File: src/rtl/rvc_asap_5pl_cr_io.sv
// Control-register I/O block beside the MEM-stage data memory: 7-segment digits, LEDs,
// cursor scratch registers, debounced buttons with W1C events and IRQ, switches, cycle counter.

module rvc_asap_5pl_cr_io_btn #(
   parameter int DEBOUNCE_CYC = 16
) (
   input  logic Clock,
   input  logic Rst,
   input  logic raw,
   output logic lvl,
   output logic rise
);
   localparam int CW = $clog2(DEBOUNCE_CYC);

   logic [1:0]    sync;
   logic [CW-1:0] cnt;
   logic          flip;

   // rise is combinational so the event bit sets on the same edge the level flips
   assign flip = (sync[1] != lvl) && (cnt == CW'(DEBOUNCE_CYC - 1));
   assign rise = flip && !lvl;

   always_ff @(posedge Clock or negedge Rst) begin
      if (!Rst) begin
         sync <= '0;
         cnt  <= '0;
         lvl  <= 1'b0;
      end else begin
         sync <= {sync[0], raw};
         if (sync[1] == lvl || flip) cnt <= '0;
         else                        cnt <= cnt + 1'b1;
         if (flip) lvl <= ~lvl;
      end
   end
endmodule

module rvc_asap_5pl_cr_io #(
   parameter int          NUM_SEG7     = 6,
   parameter int          LED_W        = 10,
   parameter int          SW_W         = 10,
   parameter int          NUM_BTN      = 2,
   parameter int          DEBOUNCE_CYC = 16,
   parameter logic [31:0] CR_BASE      = 32'h0000_7000
) (
   input  logic                  Clock,
   input  logic                  Rst,
   input  logic [31:0]           AluOut,
   input  logic [31:0]           RegRdData2,
   input  logic                  CtrlCRMemWrEn,
   input  logic [3:0]            CtrlCRMemByteEn,
   input  logic                  SelCRMemWb,
   output logic [31:0]           CRMemRdDataQ104H,
   input  logic [NUM_BTN-1:0]    Button,
   input  logic [SW_W-1:0]       Switch,
   output logic [8*NUM_SEG7-1:0] SEG7,
   output logic [LED_W-1:0]      LED,
   output logic                  Irq
);
   localparam logic [9:0] W_LED  = 10'h08;
   localparam logic [9:0] W_CURH = 10'h09;
   localparam logic [9:0] W_CURV = 10'h0A;
   localparam logic [9:0] W_LVL  = 10'h10;
   localparam logic [9:0] W_EVT  = 10'h11;
   localparam logic [9:0] W_IE   = 10'h12;
   localparam logic [9:0] W_SW   = 10'h13;
   localparam logic [9:0] W_CYC  = 10'h14;

   logic                    hit, wr;
   logic [9:0]              word;
   logic                    unused_ok;
   logic [NUM_SEG7-1:0][7:0] seg_q, seg_n;
   logic [LED_W-1:0]        led_q, led_n;
   logic [31:0]             curh_q, curh_n, curv_q, curv_n;
   logic [NUM_BTN-1:0]      ie_q, ie_n, evt_q, evt_n, evt_clr, lvl, rise;
   logic [1:0][SW_W-1:0]    sw_sync;
   logic [31:0]             cyc_q, rd_val, rd_q;
   logic                    irq_q;

   function automatic logic [31:0] bmerge(input logic [31:0] old, input logic [31:0] nw,
                                          input logic [3:0] be);
      logic [31:0] r;
      r = old;
      for (int b = 0; b < 4; b++) if (be[b]) r[8*b +: 8] = nw[8*b +: 8];
      return r;
   endfunction

   assign hit       = AluOut[31:12] == CR_BASE[31:12];
   assign word      = AluOut[11:2];
   assign wr        = CtrlCRMemWrEn && hit;
   assign unused_ok = ^AluOut[1:0];

   rvc_asap_5pl_cr_io_btn #(.DEBOUNCE_CYC(DEBOUNCE_CYC)) u_btn [NUM_BTN-1:0] (
      .Clock (Clock),
      .Rst   (Rst),
      .raw   (Button),
      .lvl   (lvl),
      .rise  (rise)
   );

   always_comb begin
      seg_n   = seg_q;
      led_n   = led_q;
      curh_n  = curh_q;
      curv_n  = curv_q;
      ie_n    = ie_q;
      evt_clr = '0;
      if (wr) begin
         for (int i = 0; i < NUM_SEG7; i++)
            if (word == 10'(i) && CtrlCRMemByteEn[0]) seg_n[i] = RegRdData2[7:0];
         case (word)
            W_LED:   led_n  = LED_W'(bmerge(32'(led_q), RegRdData2, CtrlCRMemByteEn));
            W_CURH:  curh_n = bmerge(curh_q, RegRdData2, CtrlCRMemByteEn);
            W_CURV:  curv_n = bmerge(curv_q, RegRdData2, CtrlCRMemByteEn);
            W_IE:    if (CtrlCRMemByteEn[0]) ie_n = RegRdData2[NUM_BTN-1:0];
            W_EVT:   if (CtrlCRMemByteEn[0]) evt_clr = RegRdData2[NUM_BTN-1:0];
            default: ;
         endcase
      end
      // a debounced rising edge beats a same-cycle clear
      evt_n = (evt_q & ~evt_clr) | rise;
   end

   // loads see post-write values so a same-cycle store is bypassed
   always_comb begin
      rd_val = '0;
      if (hit) begin
         for (int i = 0; i < NUM_SEG7; i++)
            if (word == 10'(i)) rd_val = 32'(seg_n[i]);
         case (word)
            W_LED:   rd_val = 32'(led_n);
            W_CURH:  rd_val = curh_n;
            W_CURV:  rd_val = curv_n;
            W_LVL:   rd_val = 32'(lvl);
            W_EVT:   rd_val = 32'(evt_n);
            W_IE:    rd_val = 32'(ie_n);
            W_SW:    rd_val = 32'(sw_sync[1]);
            W_CYC:   rd_val = cyc_q;
            default: ;
         endcase
      end
   end

   always_ff @(posedge Clock or negedge Rst) begin
      if (!Rst) begin
         seg_q   <= '0;
         led_q   <= '0;
         curh_q  <= '0;
         curv_q  <= '0;
         ie_q    <= '0;
         evt_q   <= '0;
         irq_q   <= 1'b0;
         sw_sync <= '0;
         cyc_q   <= '0;
         rd_q    <= '0;
      end else begin
         seg_q   <= seg_n;
         led_q   <= led_n;
         curh_q  <= curh_n;
         curv_q  <= curv_n;
         ie_q    <= ie_n;
         evt_q   <= evt_n;
         irq_q   <= |(evt_q & ie_q);
         sw_sync <= {sw_sync[0], Switch};
         cyc_q   <= cyc_q + 32'd1;
         if (SelCRMemWb) rd_q <= rd_val;
      end
   end

   assign SEG7             = seg_q;
   assign LED              = led_q;
   assign Irq              = irq_q;
   assign CRMemRdDataQ104H = rd_q;
endmodule

File: config.mk
export PLATFORM = asap7
export DESIGN_NAME = rvc_asap_5pl_cr_io
export DESIGN_NICKNAME = d
export VERILOG_FILES = /design/src/rtl/rvc_asap_5pl_cr_io.sv
export SDC_FILE = /design/constraint.sdc
export NUM_CORES = 1
export LEC_CHECK = 0
export BUFFER_PORTS_ARGS = -buffer_cell BUFx4_ASAP7_75t_R
export CAP_MARGIN = 20
export CORE_ASPECT_RATIO = 0.9
export CORE_MARGIN = 1
export CORE_UTILIZATION = 30
export CORNER = TC
export CTS_BUF_LIST = BUFx4_ASAP7_75t_R
export CTS_CLUSTER_DIAMETER = 25
export DETAILED_ROUTE_END_ITERATION = 6
export PLACE_DENSITY = 0.53
export SLEW_MARGIN = 20
export SYNTH_ARGS = -nofsm -noshare
export SYNTH_HDL_FRONTEND = slang
export SYNTH_SLANG_ARGS = --single-unit
File: constraint.sdc
# times in ps, capacitances in fF
create_clock -name Clock -period 550 [get_ports Clock]
set_clock_uncertainty 10 [all_clocks]
set_input_delay 27.5 -clock Clock [delete_from_list [all_inputs] [get_ports Clock]]
set_output_delay 27.5 -clock Clock [all_outputs]
set_load 1 [all_outputs]
Word level (Yosys, flattened, before mapping)

Index checks and enable logic that the tools add are counted.

Bitwise gates (word level): 6
Mux-type cells: 39
Reductions and logical operators: 17
Equal/unequal tests: 20
$add $sub $neg: 3

Operators with widths:

| cell                                                 | count |
|---|---|
| 2-to-1 mux 32 bit                                    | 10 |
| one-hot mux 32 bit (8 select lines)                  | 1 |
| 2-to-1 mux 8 bit                                     | 16 |
| equality test 10 x 5 -> 1 bit, second input constant | 5 |
| 2-to-1 mux 48 bit                                    | 1 |
| adder 32 x 1 -> 32 bit, second input constant        | 1 |
| equality test 10 x 4 -> 1 bit, second input constant | 3 |
| equality test 10 x 2 -> 1 bit, second input constant | 2 |
| equality test 10 x 3 -> 1 bit, second input constant | 2 |
| equality test 20 x 3 -> 1 bit, second input constant | 1 |
| 2-to-1 mux 10 bit                                    | 2 |
| 2-to-1 mux 2 bit                                     | 7 |
| logical AND 1 bit                                    | 11 |
| equality test 10 x 1 -> 1 bit, second input constant | 1 |
| logical NOT 10 bit                                   | 1 |
| adder 4 x 1 -> 4 bit, second input constant          | 2 |
| equality test 4 bit, second input constant           | 2 |
| 2-to-1 mux 4 bit                                     | 2 |
| AND 2 bit                                            | 2 |
| equality test 1 bit                                  | 2 |
| logical NOT 1 bit                                    | 2 |
| logical OR 1 bit                                     | 2 |
| inequality test 1 bit                                | 2 |
| NOT 1 bit                                            | 2 |
| other kinds (3)                                      | 3 |

Word-level logic and storage cells: 107
Register bits: 225

Longest topological paths before layout

Gate-level depths: netlist of run 1.

Depth after elaboration: 12
Mapped depth: 10

Hierarchy

From an unflattened synthesis of run 1, not the netlist that was laid out.

Cells, all modules: 1156
Area, all modules: 171.359 µm²

Modules (own cells, without submodules):

| module                 | cells an instance | area each (µm²) | sequential area each (µm²) | instances |
|---|---|---|---|---|
| rvc_asap_5pl_cr_io     | 1108              | 162.815         | 79.986                     | 1 |
| rvc_asap_5pl_cr_io_btn | 24                | 4.272           | 2.654                      | 2 |

Least setup slack after synthesis of run 1

OpenSTA, ideal clock, no wires.

Kind: reg-to-reg
Start: register cyc_q[0]
End: register cyc_q[30]
Slack: 72.9 ps
Cell stages (with the launch flop): 9
Setup time: 18.8 ps
Data arrival time: 448.3 ps
Buffers on the path: 1
Period minus slack after synthesis: 477.1 ps
Path through: DFFASRHQNx1 OR5x1 OR5x1 BUFx3 OR4x1 OR5x1 OR5x1 OR3x1 XNOR2x2

Cells in the longest elaborated chain, start to end: 1

Ends and longest elaborated chain:

| item                     | line | RTL |
|---|---|---|
| start: declaration       | 76   | `logic [31:0] cyc_q, rd_val, rd_q;` |
| start signal: assignment | 164  | `cyc_q <= cyc_q + 32'd1;` |
| adder 32 x 1 -> 32 bit   | 164  |  |

Every way passes these cells.
A chain may end at the register's enable or synchronous reset.

Worst setup path after layout of run 1

Same ends and word-level chain as after synthesis.

==> run metrics, run 1 <==
routed length on M4 between 400 and 500 microns; Main synth FF type DFFASRHQNx1; CP Launch Type register; Max-cap violations 0; grt ovf 0; pre-CTS WS 61.22 ps; vias in the first global route 13060; Netlist Area Pre-Place 175.7 sq um; YS warnings 1; Mapped Cells approximately 1200; Top Ports 175; number of DRC markers in iteration 0 319; Total Die Area around 700 sq um; Clock Tree Buf Depth 3; P_int 576.4 uW; Placed Cells 1752; Synth area leader DFFASRHQNx1; run status finished, final reports clean; critical path fanouts, max 6; layout cell share with drive strength beyond 1 a little under two fifths; Peak VDD IR 1124 uV; top post-synthesis cells by count DFFASRHQNx1, INVx1, OA21x2, NAND2x1, AO21x1; Worst Hold Class primary input to register; Total Wirelength 5080 microns; first-pass GRT wire length 7518 microns; GP Congestion 0.5600; vias per cell 7.072; Worst-path clk slew ~18 ps; Compound-Gate Fraction of Synth Area ~25%; maximum clock rate 2016 MHz; chip width roughly 28 microns; Top Layer Used M5; Netlist cell types 38; M2 WL 1981 microns; Syn Area/Cell between 0.1 and 0.15 sq um; xor and xnor area share after synthesis 2.381%; DRC 0; final net count 1865; buffers added on ports between 150 and 200; Final period util 90.18%; H-tree lvl count 2; PnR worst setup slack 54.03 ps; register area share after synthesis 48.54%; dominant cells by area after synthesis DFFASRHQNx1, OA21x2, NAND2x1, AO21x1, INVx1; simple-gate portion of the synthesized area 16.78%; Clock Latency Late Sink 99 ps; drt pass-1 iters 5; PwrDens around 3600 mW/mm^2; setup TNS 0 ps; fin. max-slew vios 0; post-DR wirelength/cell 2.516 microns; Multi-input gate area between 70 and 80 sq um; Starting Density 30.46%; Comb pwr share approximately a tenth; Adder-Cell Fraction of Synth Area 0%; Detailed Place HPWL between 3000 and 4000 microns; Yosys top cell area share between 40% and 50%; endpoints failing setup 0; clock group share of total power 48.5%; Req. time, crit path roughly 620 ps; sw frac 28.79%; sequential share of power 41.4%; critical path arrival 563 ps; Crit. End Element register; Core Box Area ~580 sq um; # rows 84; filler cell count roughly 3000; Slew @ Worst Pin 202.3 ps; Die Ht 24.96 microns; Via Count ~14000; ANT cells 0; clock sinks 225; post-route ant nets 0; Rel. slew slack a little under two fifths; setup bufs post-CTS 0; CTS tree built; Post-Layout Cell Count 2019; M3 routed WL 2418 microns; Setup CP Type register to register; most frequent cell after synthesis DFFASRHQNx1; Reg area approximately 85 sq um; Yosys reg bits 225; Leak 197.5 nW; gr usage total 8.789%; clock root cell BUFx4; asr flop ratio synth 100.0%; CTS Buf Count 42; largest family of logic cells by synthesized area compound AO/OA/AOI/OAI gates; Area growth syn-to-layout 29.21%; largest net degree at the start of global routing 86; crit path time final 496.0 ps; Net Sw Power 233.1 uW; RSZ-0062 raised after global routing no; final hold violation count 0
kinds of logic after synthesis:
group | Yosys count
xor gates and xnor gates | 26
buffers and inverters | 245
other | 1
and+or+nand+nor | 314
AOI/OAI and AO/OA | 394
DFF | 225
through the flow:
stage | total power, mW | utilization (%) | hold WS (ps) | area, sq um
after floorplan | 0.3703 | - | -3.663 | 185.5
after global placement | 0.4036 | 35.60 | 30.11 | 205.4
after detailed placement | 0.4037 | 35.60 | 30.09 | 205.4
after CTS | 0.8128 | 39.21 | 0.1873 | 226.2
after global routing | 0.8404 | 39.36 | 0.4482 | 227.1
final | 0.8097 | 39.36 | 7.264 | 227.1
layout by cell type, fill, tap and decap left out, drive strengths merged:
cell type / count
OAI21: 17
TIEHI: 225
AND3: 13
AND4: 29
AND2: 25
OR5: 11
AO21: 97
OAI22: 17
AO22: 17
BUF: 446
NAND3: 4
AOI211: 5
OA22: 4
OA31: 1
OA211: 14
NAND2: 100
OR4: 23
NOR2: 36
OA21: 131
OA222: 2
INV: 178
NOR3: 5
OR3: 33
OA33: 4
AND5: 10
AO211: 2
DFFASRHQN: 225
XOR2: 10
AOI21: 32
XNOR2: 16
AOI22: 3
AO33: 5
OR2: 25
AO221: 20
AO32: 22
AO222: 1
power by group through the flow:
stage / sequential [mW] / clock [mW] / combinational, mW
after floorplan: 0.344 / 0 / 0.0265
after global placement: 0.344 / 0 / 0.0595
after detailed placement: 0.344 / 0 / 0.0595
after CTS: 0.335 / 0.397 / 0.0802
after global routing: 0.335 / 0.418 / 0.0871
final: 0.335 / 0.392 / 0.0822
final timing paths:
| path | from | to | slack [ps] | cells after the start |
|---|---|---|---|---|
| max | cyc_q[0]$_DFF_PN0_ | cyc_q[30]$_DFF_PN0_ | 54 | 7 |
| min | RegRdData2[9] | curv_q[9]$_DFF_PN0_ | 7 | 5 |
| max reg2reg | cyc_q[0]$_DFF_PN0_ | cyc_q[30]$_DFF_PN0_ | 54 | 7 |
| min reg2reg | sw_sync[9]$_DFF_PN0_ | sw_sync[19]$_DFF_PN0_ | 33 | 1 |
| max in group asynchronous | Rst | SEG7[0]$_DFF_PN0_ | 408 | 8 |
| min in group asynchronous | Rst | curv_q[10]$_DFF_PN0_ | 18 | 7 |
routing by layer:
layer	up-vias	GRT usage [%]
M1	5119	-
M2	8072	20.54
M3	909	17.49
M4	178	2.372
M5	0	2.570
M6	0	0
M7	-	0
flip-flops by register name (all words and copies together), names as in the netlist:
register and flops:
SEG7 48, u_btn.lvl 2, curh_q 32, u_btn.sync 4
sw_sync 20, curv_q 32, cyc_q 32, evt_q 2
u_btn.cnt 8, LED 10, ie_q 2, CRMemRdDataQ104H 32
Irq 1
area by class of cell:
cell class	instances	area share (%)
clock buffer	64	2.877
clock inverter	7	0.1798
inverter	171	3.294
multi-input combinational	734	34.13
sequential	225	37.56
tap	211	2.710
tie	225	4.334
timing repair buffer	382	14.92
worst max-delay path: stages, from the launching register on:
cell and delay (ps):
DFFASRHQNx1 80, OR5x1 67, OR5x1 61, OR4x1 51
OR5x1 68, OR5x1 67, OR3x1 39, XNOR2x2 31
repair_timing:
item | 4_1_cts | 5_1_grt
setup endpoints to repair | 0 | 0
hold buffers | 189 | 6
endpoints found under the hold margin | 243 | 8
(Power assumes the default switching activity.)
==> run 2, diff against run 1 <==
- PLACE_DENSITY: 0.53 -> 0.45
==> run metrics, run 2 (same netlist as run 1, synthesis figures left out) <==
run status finished, final reports clean; maximum clock rate 2022 MHz (+0.30%); RSZ-0062 raised after global routing no; Largest register FFs 48 (unchanged); Starting Density 30.46% (unchanged); Layout Utilization 39.54% (+0.17 points); final hold violation count 0 (unchanged); Clock Latency Late Sink 100 ps (about the same); Detailed Place HPWL 3614 microns (+4.6%); largest net degree at the start of global routing 91 (+5.8%); H-tree lvl count 2 (unchanged); Total Wirelength 5373 microns (+5.8%); Crit. End Element register; fin. max-slew vios 0 (unchanged); Net Sw Power 240.4 uW (+3.1%); Die Ht 24.96 microns (unchanged); CTS Buf Count 43 (+2.4%); Top Ports 175 (unchanged); M2 WL 2210 microns (+12%); critical path fanouts, max 6 (unchanged); crit path time final 494.5 ps (-1.482 ps); Area growth syn-to-layout 29.78%; CP Launch Type register; post-DR wirelength/cell 2.642 microns (+5.0%); Core Box Area 576.8 sq um (unchanged); commonest cells after routing, fill and taps aside BUFx4, DFFASRHQNx1, TIEHIx1; sw frac 28.85% (+0.059 points); grt ovf 0 (unchanged); final net count 1874 (+0.48%); chip width 27.51 microns (unchanged); buffers added on ports 172 (unchanged); Comb pwr share 9.9% (-0.2 points); sequential share of power 40.2% (-1.2 points); P_int 592.8 uW (+2.8%); routed length on M4 413 microns (-9.8%); Leak 199.0 nW (+0.76%); CTS tree built; Req. time, crit path 620 ps (+3 ps); Worst-path clk slew 18 ps (about the same); clock group share of total power 49.9% (+1.4 points); M3 routed WL 2540 microns (+5.0%); number of DRC markers in iteration 0 252 (-21%); commonest non-fill, non-tap cell in the layout BUFx4; vias in the first global route 13120 (+0.44%); post-route ant nets 0 (unchanged); first-pass GRT wire length 7900 microns (+5.1%); Slew @ Worst Pin 216.8 ps (+14.50 ps); Via Count 14360 (+0.59%); Peak VDD IR 1194 uV (+6.2%); PwrDens 3654 mW/mm^2 (+2.5%); layout cell share with drive strength beyond 1 38.78% (+0.51 points); Setup CP Type register to register; vias per cell 7.061 (-0.15%); Clock Tree Buf Depth 3 (unchanged); clock root cell BUFx4; GP Congestion 0.5635 (+0.62%); setup TNS 0 ps (unchanged); drt pass-1 iters 4 (-1); Worst Hold Class primary input to register; Max-cap violations 0 (unchanged); Final period util 89.91% (-0.27 points); endpoints failing setup 0 (unchanged); gr usage total 9.346% (+0.56 points); # rows 84 (unchanged); clock sinks 225 (unchanged); Rel. slew slack 32.24% (-4.5 points); Total Die Area 686.7 sq um (unchanged); ANT cells 0 (unchanged); DRC 0 (unchanged); critical path arrival 564 ps (about the same)
-- run 2: changes by cell type in the layout (fill, tap and decap cells not counted), sizes merged --
cell	change
BUF	+13
INV	+2
-- run 2: power groups by stage --
| stage | clock network [mW] | logic, mW | registers (mW) |
|---|---|---|---|
| 6_report | 0.416 | 0.0821 | 0.335 |
| 4_1_cts | 0.423 | 0.0822 | 0.335 |
| 2_1_floorplan | 0 | 0.0265 | 0.344 |
| 3_5_place_dp | 0 | 0.0604 | 0.344 |
| 5_1_grt | 0.445 | 0.0875 | 0.335 |
| 3_3_place_gp | 0 | 0.0604 | 0.344 |
-- run 2: metrics by stage --
step | std cells | power, mW | hold WS [ps] | setup slack [ps] | instance area, sq um
2_1_floorplan | 1429 | 0.3703 | -3.663 | 72.90 | 185.5
3_3_place_gp | 1757 | 0.4046 | 30.09 | 62.53 | 205.9
3_5_place_dp | 1757 | 0.4046 | 30.10 | 61.22 | 205.9
4_1_cts | 2034 | 0.8405 | 3.655 | 56.11 | 228.1
5_1_grt | 2034 | 0.8670 | 1.113 | 44.58 | 228.1
6_report | 2034 | 0.8333 | 8.928 | 55.51 | 228.1
-- run 2: final timing paths --
| path | from | endpoint | slack, ps | cells after the start |
|---|---|---|---|---|
| min in group asynchronous | Rst | sw_sync[0]$_DFF_PN0_ | 15 | 6 |
| hold reg to reg | sw_sync[7]$_DFF_PN0_ | sw_sync[17]$_DFF_PN0_ | 34 | 1 |
| setup / recovery | cyc_q[0]$_DFF_PN0_ | cyc_q[30]$_DFF_PN0_ | 56 | 7 |
| max in group asynchronous | Rst | curv_q[21]$_DFF_PN0_ | 429 | 6 |
| setup reg to reg | cyc_q[0]$_DFF_PN0_ | cyc_q[30]$_DFF_PN0_ | 56 | 7 |
| hold / removal | RegRdData2[4] | LED[4]$_DFF_PN0_ | 9 | 4 |
-- run 2: area by class of cell --
cell class	count	area, sq um
Inverter	171	7.480
Fill cell	3033	348.8
Clock buffer	69	7.042
Tie cell	225	9.842
Timing Repair Buffer	390	34.22
Multi-Input combinational cell	734	77.49
Sequential cell	225	85.29
Clock inverter	9	0.5395
Tap cell	211	6.153
-- run 2: routing by layer --
metal / global-route usage (%) / share of wire [%] / up-vias
M1: - / - / 5144
M2: 22.28 / 41 / 8270
M3: 18.29 / 47 / 759
M4: 2.595 / 7.7 / 189
M5: 2.564 / 3.9 / 0
M6: 0 / 0 / 0
M7: 0 / 0 / -
-- run 2: critical path, stage by stage (launching register included) --
cell and delay, ps:
DFFASRHQNx1 81, OR5x1 68, OR5x1 62, OR4x1 51, OR5x1 66, OR5x1 66
OR3x1 38, XNOR2x2 30
-- run 2: timing repair --
action                                 in CTS  in global routing
setup buffers                               0                  0
hold buffers                              199                  0
endpoints found under the hold margin     255                  0
==> run 3, diff against run 2 <==
- CTS_BUF_LIST: BUFx4_ASAP7_75t_R -> unset
==> run metrics, run 3 (same netlist as run 1, synthesis figures left out) <==
run status finished, final reports clean; post-DR wirelength/cell 2.733 microns (+3.5%); DRC 0 (unchanged); Clock Tree Buf Depth 3 (unchanged); PwrDens 3606 mW/mm^2 (-1.3%); RSZ-0062 raised after global routing no; Clock Latency Late Sink 87 ps (-13 ps); Largest register FFs 48 (unchanged); post-route ant nets 0 (unchanged); Total Die Area 686.7 sq um (unchanged); Slew @ Worst Pin 234.8 ps (+17.99 ps); Setup CP Type register to register; Post-Layout Cell Count 1936 (-4.8%); Top Ports 175 (unchanged); number of DRC markers in iteration 0 274 (+8.7%); CTS tree built; slowest cell delay on critical path 80 ps (about the same); CP Launch Type register; fin. max-slew vios 0 (unchanged); vias in the first global route 12600 (-4.0%); clock sinks 225 (unchanged); Worst Hold Class primary input to register; RR Endpoint cyc_q[30]$_DFF_PN0_; Core Box Area 576.8 sq um (unchanged); setup bufs post-CTS 0 (unchanged); setup TNS 0 ps (unchanged); Area growth syn-to-layout 26.86%; crit path cell chain OR5x1, OR5x1, OR4x1, OR5x1, OR5x1, OR3x1, XNOR2x2; ANT cells 0 (unchanged); worst hold start RegRdData2[20]; family with the most delay on the worst path simple AND/OR/NAND/NOR gates; drt pass-1 iters 4 (unchanged); Starting Density 30.46% (unchanged); Max-cap violations 0 (unchanged); final hold violation count 0 (unchanged); H-tree lvl count 1 (-1); endpoints failing setup 0 (unchanged); Detailed Place HPWL 3614 microns (unchanged); vias per cell 7.180 (+1.7%); Final period util 90.32% (+0.42 points); Via Count 13900 (-3.2%); Worst Setup EP cyc_q[30]$_DFF_PN0_; Placed Cells 1757 (unchanged); gr usage total 9.135% (-0.21 points); reg2reg start cyc_q[0]$_DFF_PN0_; clock root cell BUFx8; Bufs and invs on worst path 0 (unchanged); final net count 1800 (-3.9%); Die Ht 24.96 microns (unchanged); CP max stage cell DFFASRHQNx1; critical path arrival 550 ps (-14 ps); filler cell count 2990 (-1.4%); first-pass GRT wire length 7742 microns (-2.0%); GP Congestion 0.5635 (unchanged); Peak VDD IR 1768 uV (+48%); crit path time final 496.8 ps (+2.284 ps); critical path fanouts, max 6 (unchanged); Crit. End Element register; commonest cells after routing, fill and taps aside DFFASRHQNx1, TIEHIx1, INVx1, BUFx4, BUFx2; largest net degree at the start of global routing 91 (unchanged); grt ovf 0 (unchanged); Critical path origin cyc_q[0]$_DFF_PN0_; Levels on crit path 7 (unchanged); Leak 195.4 nW (-1.8%); flop-to-flop setup slack 53 ps (-2 ps); Worst-path clk slew 17 ps (about the same); # rows 84 (unchanged); Rel. slew slack 26.61% (-5.6 points); buffers added on ports 172 (unchanged); maximum clock rate 2013 MHz (-0.46%); Total Wirelength 5292 microns (-1.5%); Req. time, crit path 603 ps (-16 ps); layout cell share with drive strength beyond 1 35.30% (-3.5 points); crit-path most repeated cell OR5x1; CTS Buf Count 15 (-65%); path depth of the worst reg2reg path 7 (unchanged); chip width 27.51 microns (unchanged)
-- run 3: where the power goes --
group	switching (mW)	internal, mW	leakage, nW	total [mW]
Clock	0.179	0.211	8.74	0.390
Combinational	0.0463	0.0312	149	0.0777
Sequential	0.00226	0.334	38.0	0.336
-- run 3: worst min-delay path by stage --
stage	cells past startpoint	to
finish	4	curh_q[20]$_DFF_PN0_
global route	4	curh_q[20]$_DFF_PN0_
CTS	4	curh_q[27]$_DFF_PN0_
detailed placement	1	sw_sync[2]$_DFF_PN0_
global placement	1	u_btn[1].sync[0]$_DFF_PN0_
floorplan	0	CRMemRdDataQ104H[0]$_DFFE_PN0P_
-- run 3: cell type report --
class | instances | area [sq um] | area share [%]
repair buffers | 344 | 30.87 | 13.84
multi-input cells | 734 | 77.49 | 34.76
clock buffers | 24 | 5.599 | 2.511
inverters | 171 | 7.480 | 3.355
well taps | 211 | 6.153 | 2.760
clock inverters | 2 | 0.2187 | 0.09810
flip-flops and latches | 225 | 85.29 | 38.26
tie cells | 225 | 9.842 | 4.414
-- run 3: timing repair --
item                                    in CTS  in global routing
endpoints found under the hold margin      248                  2
hold buffers                               151                  2
endpoints found under the setup margin       0                  0
-- run 3: metrics by stage --
stage                     setup slack [ps]  hold WS [ps]  utilization [%]  area (sq um)  total power, mW
final                                53.23         2.409            38.65         222.9           0.8040
after global routing                 41.98        0.7806            38.65         222.9           0.8289
after CTS                            53.07       0.03299            38.62         222.8           0.8101
after floorplan                      72.90        -3.663                -         185.5           0.3703
after global placement               62.53         30.09            35.69         205.9           0.4046
after detailed placement             61.22         30.10            35.69         205.9           0.4046
-- run 3: worst reg2reg max path: stages, from the launching register on --
cell and delay (ps):
DFFASRHQNx1 80, OR5x1 69, OR5x1 62, OR4x1 52
OR5x1 67, OR5x1 66, OR3x1 39, XNOR2x2 30
-- run 3: layer usage --
metal | global-route usage (%) | up-vias | wire length [microns]
M6 | 0 | 0 | 0
M2 | 22.40 | 8094 | 2232
M4 | 1.864 | 148 | 336
M1 | - | 4972 | -
M3 | 18.28 | 687 | 2524
M7 | 0 | - | 0
M5 | 1.970 | 0 | 198
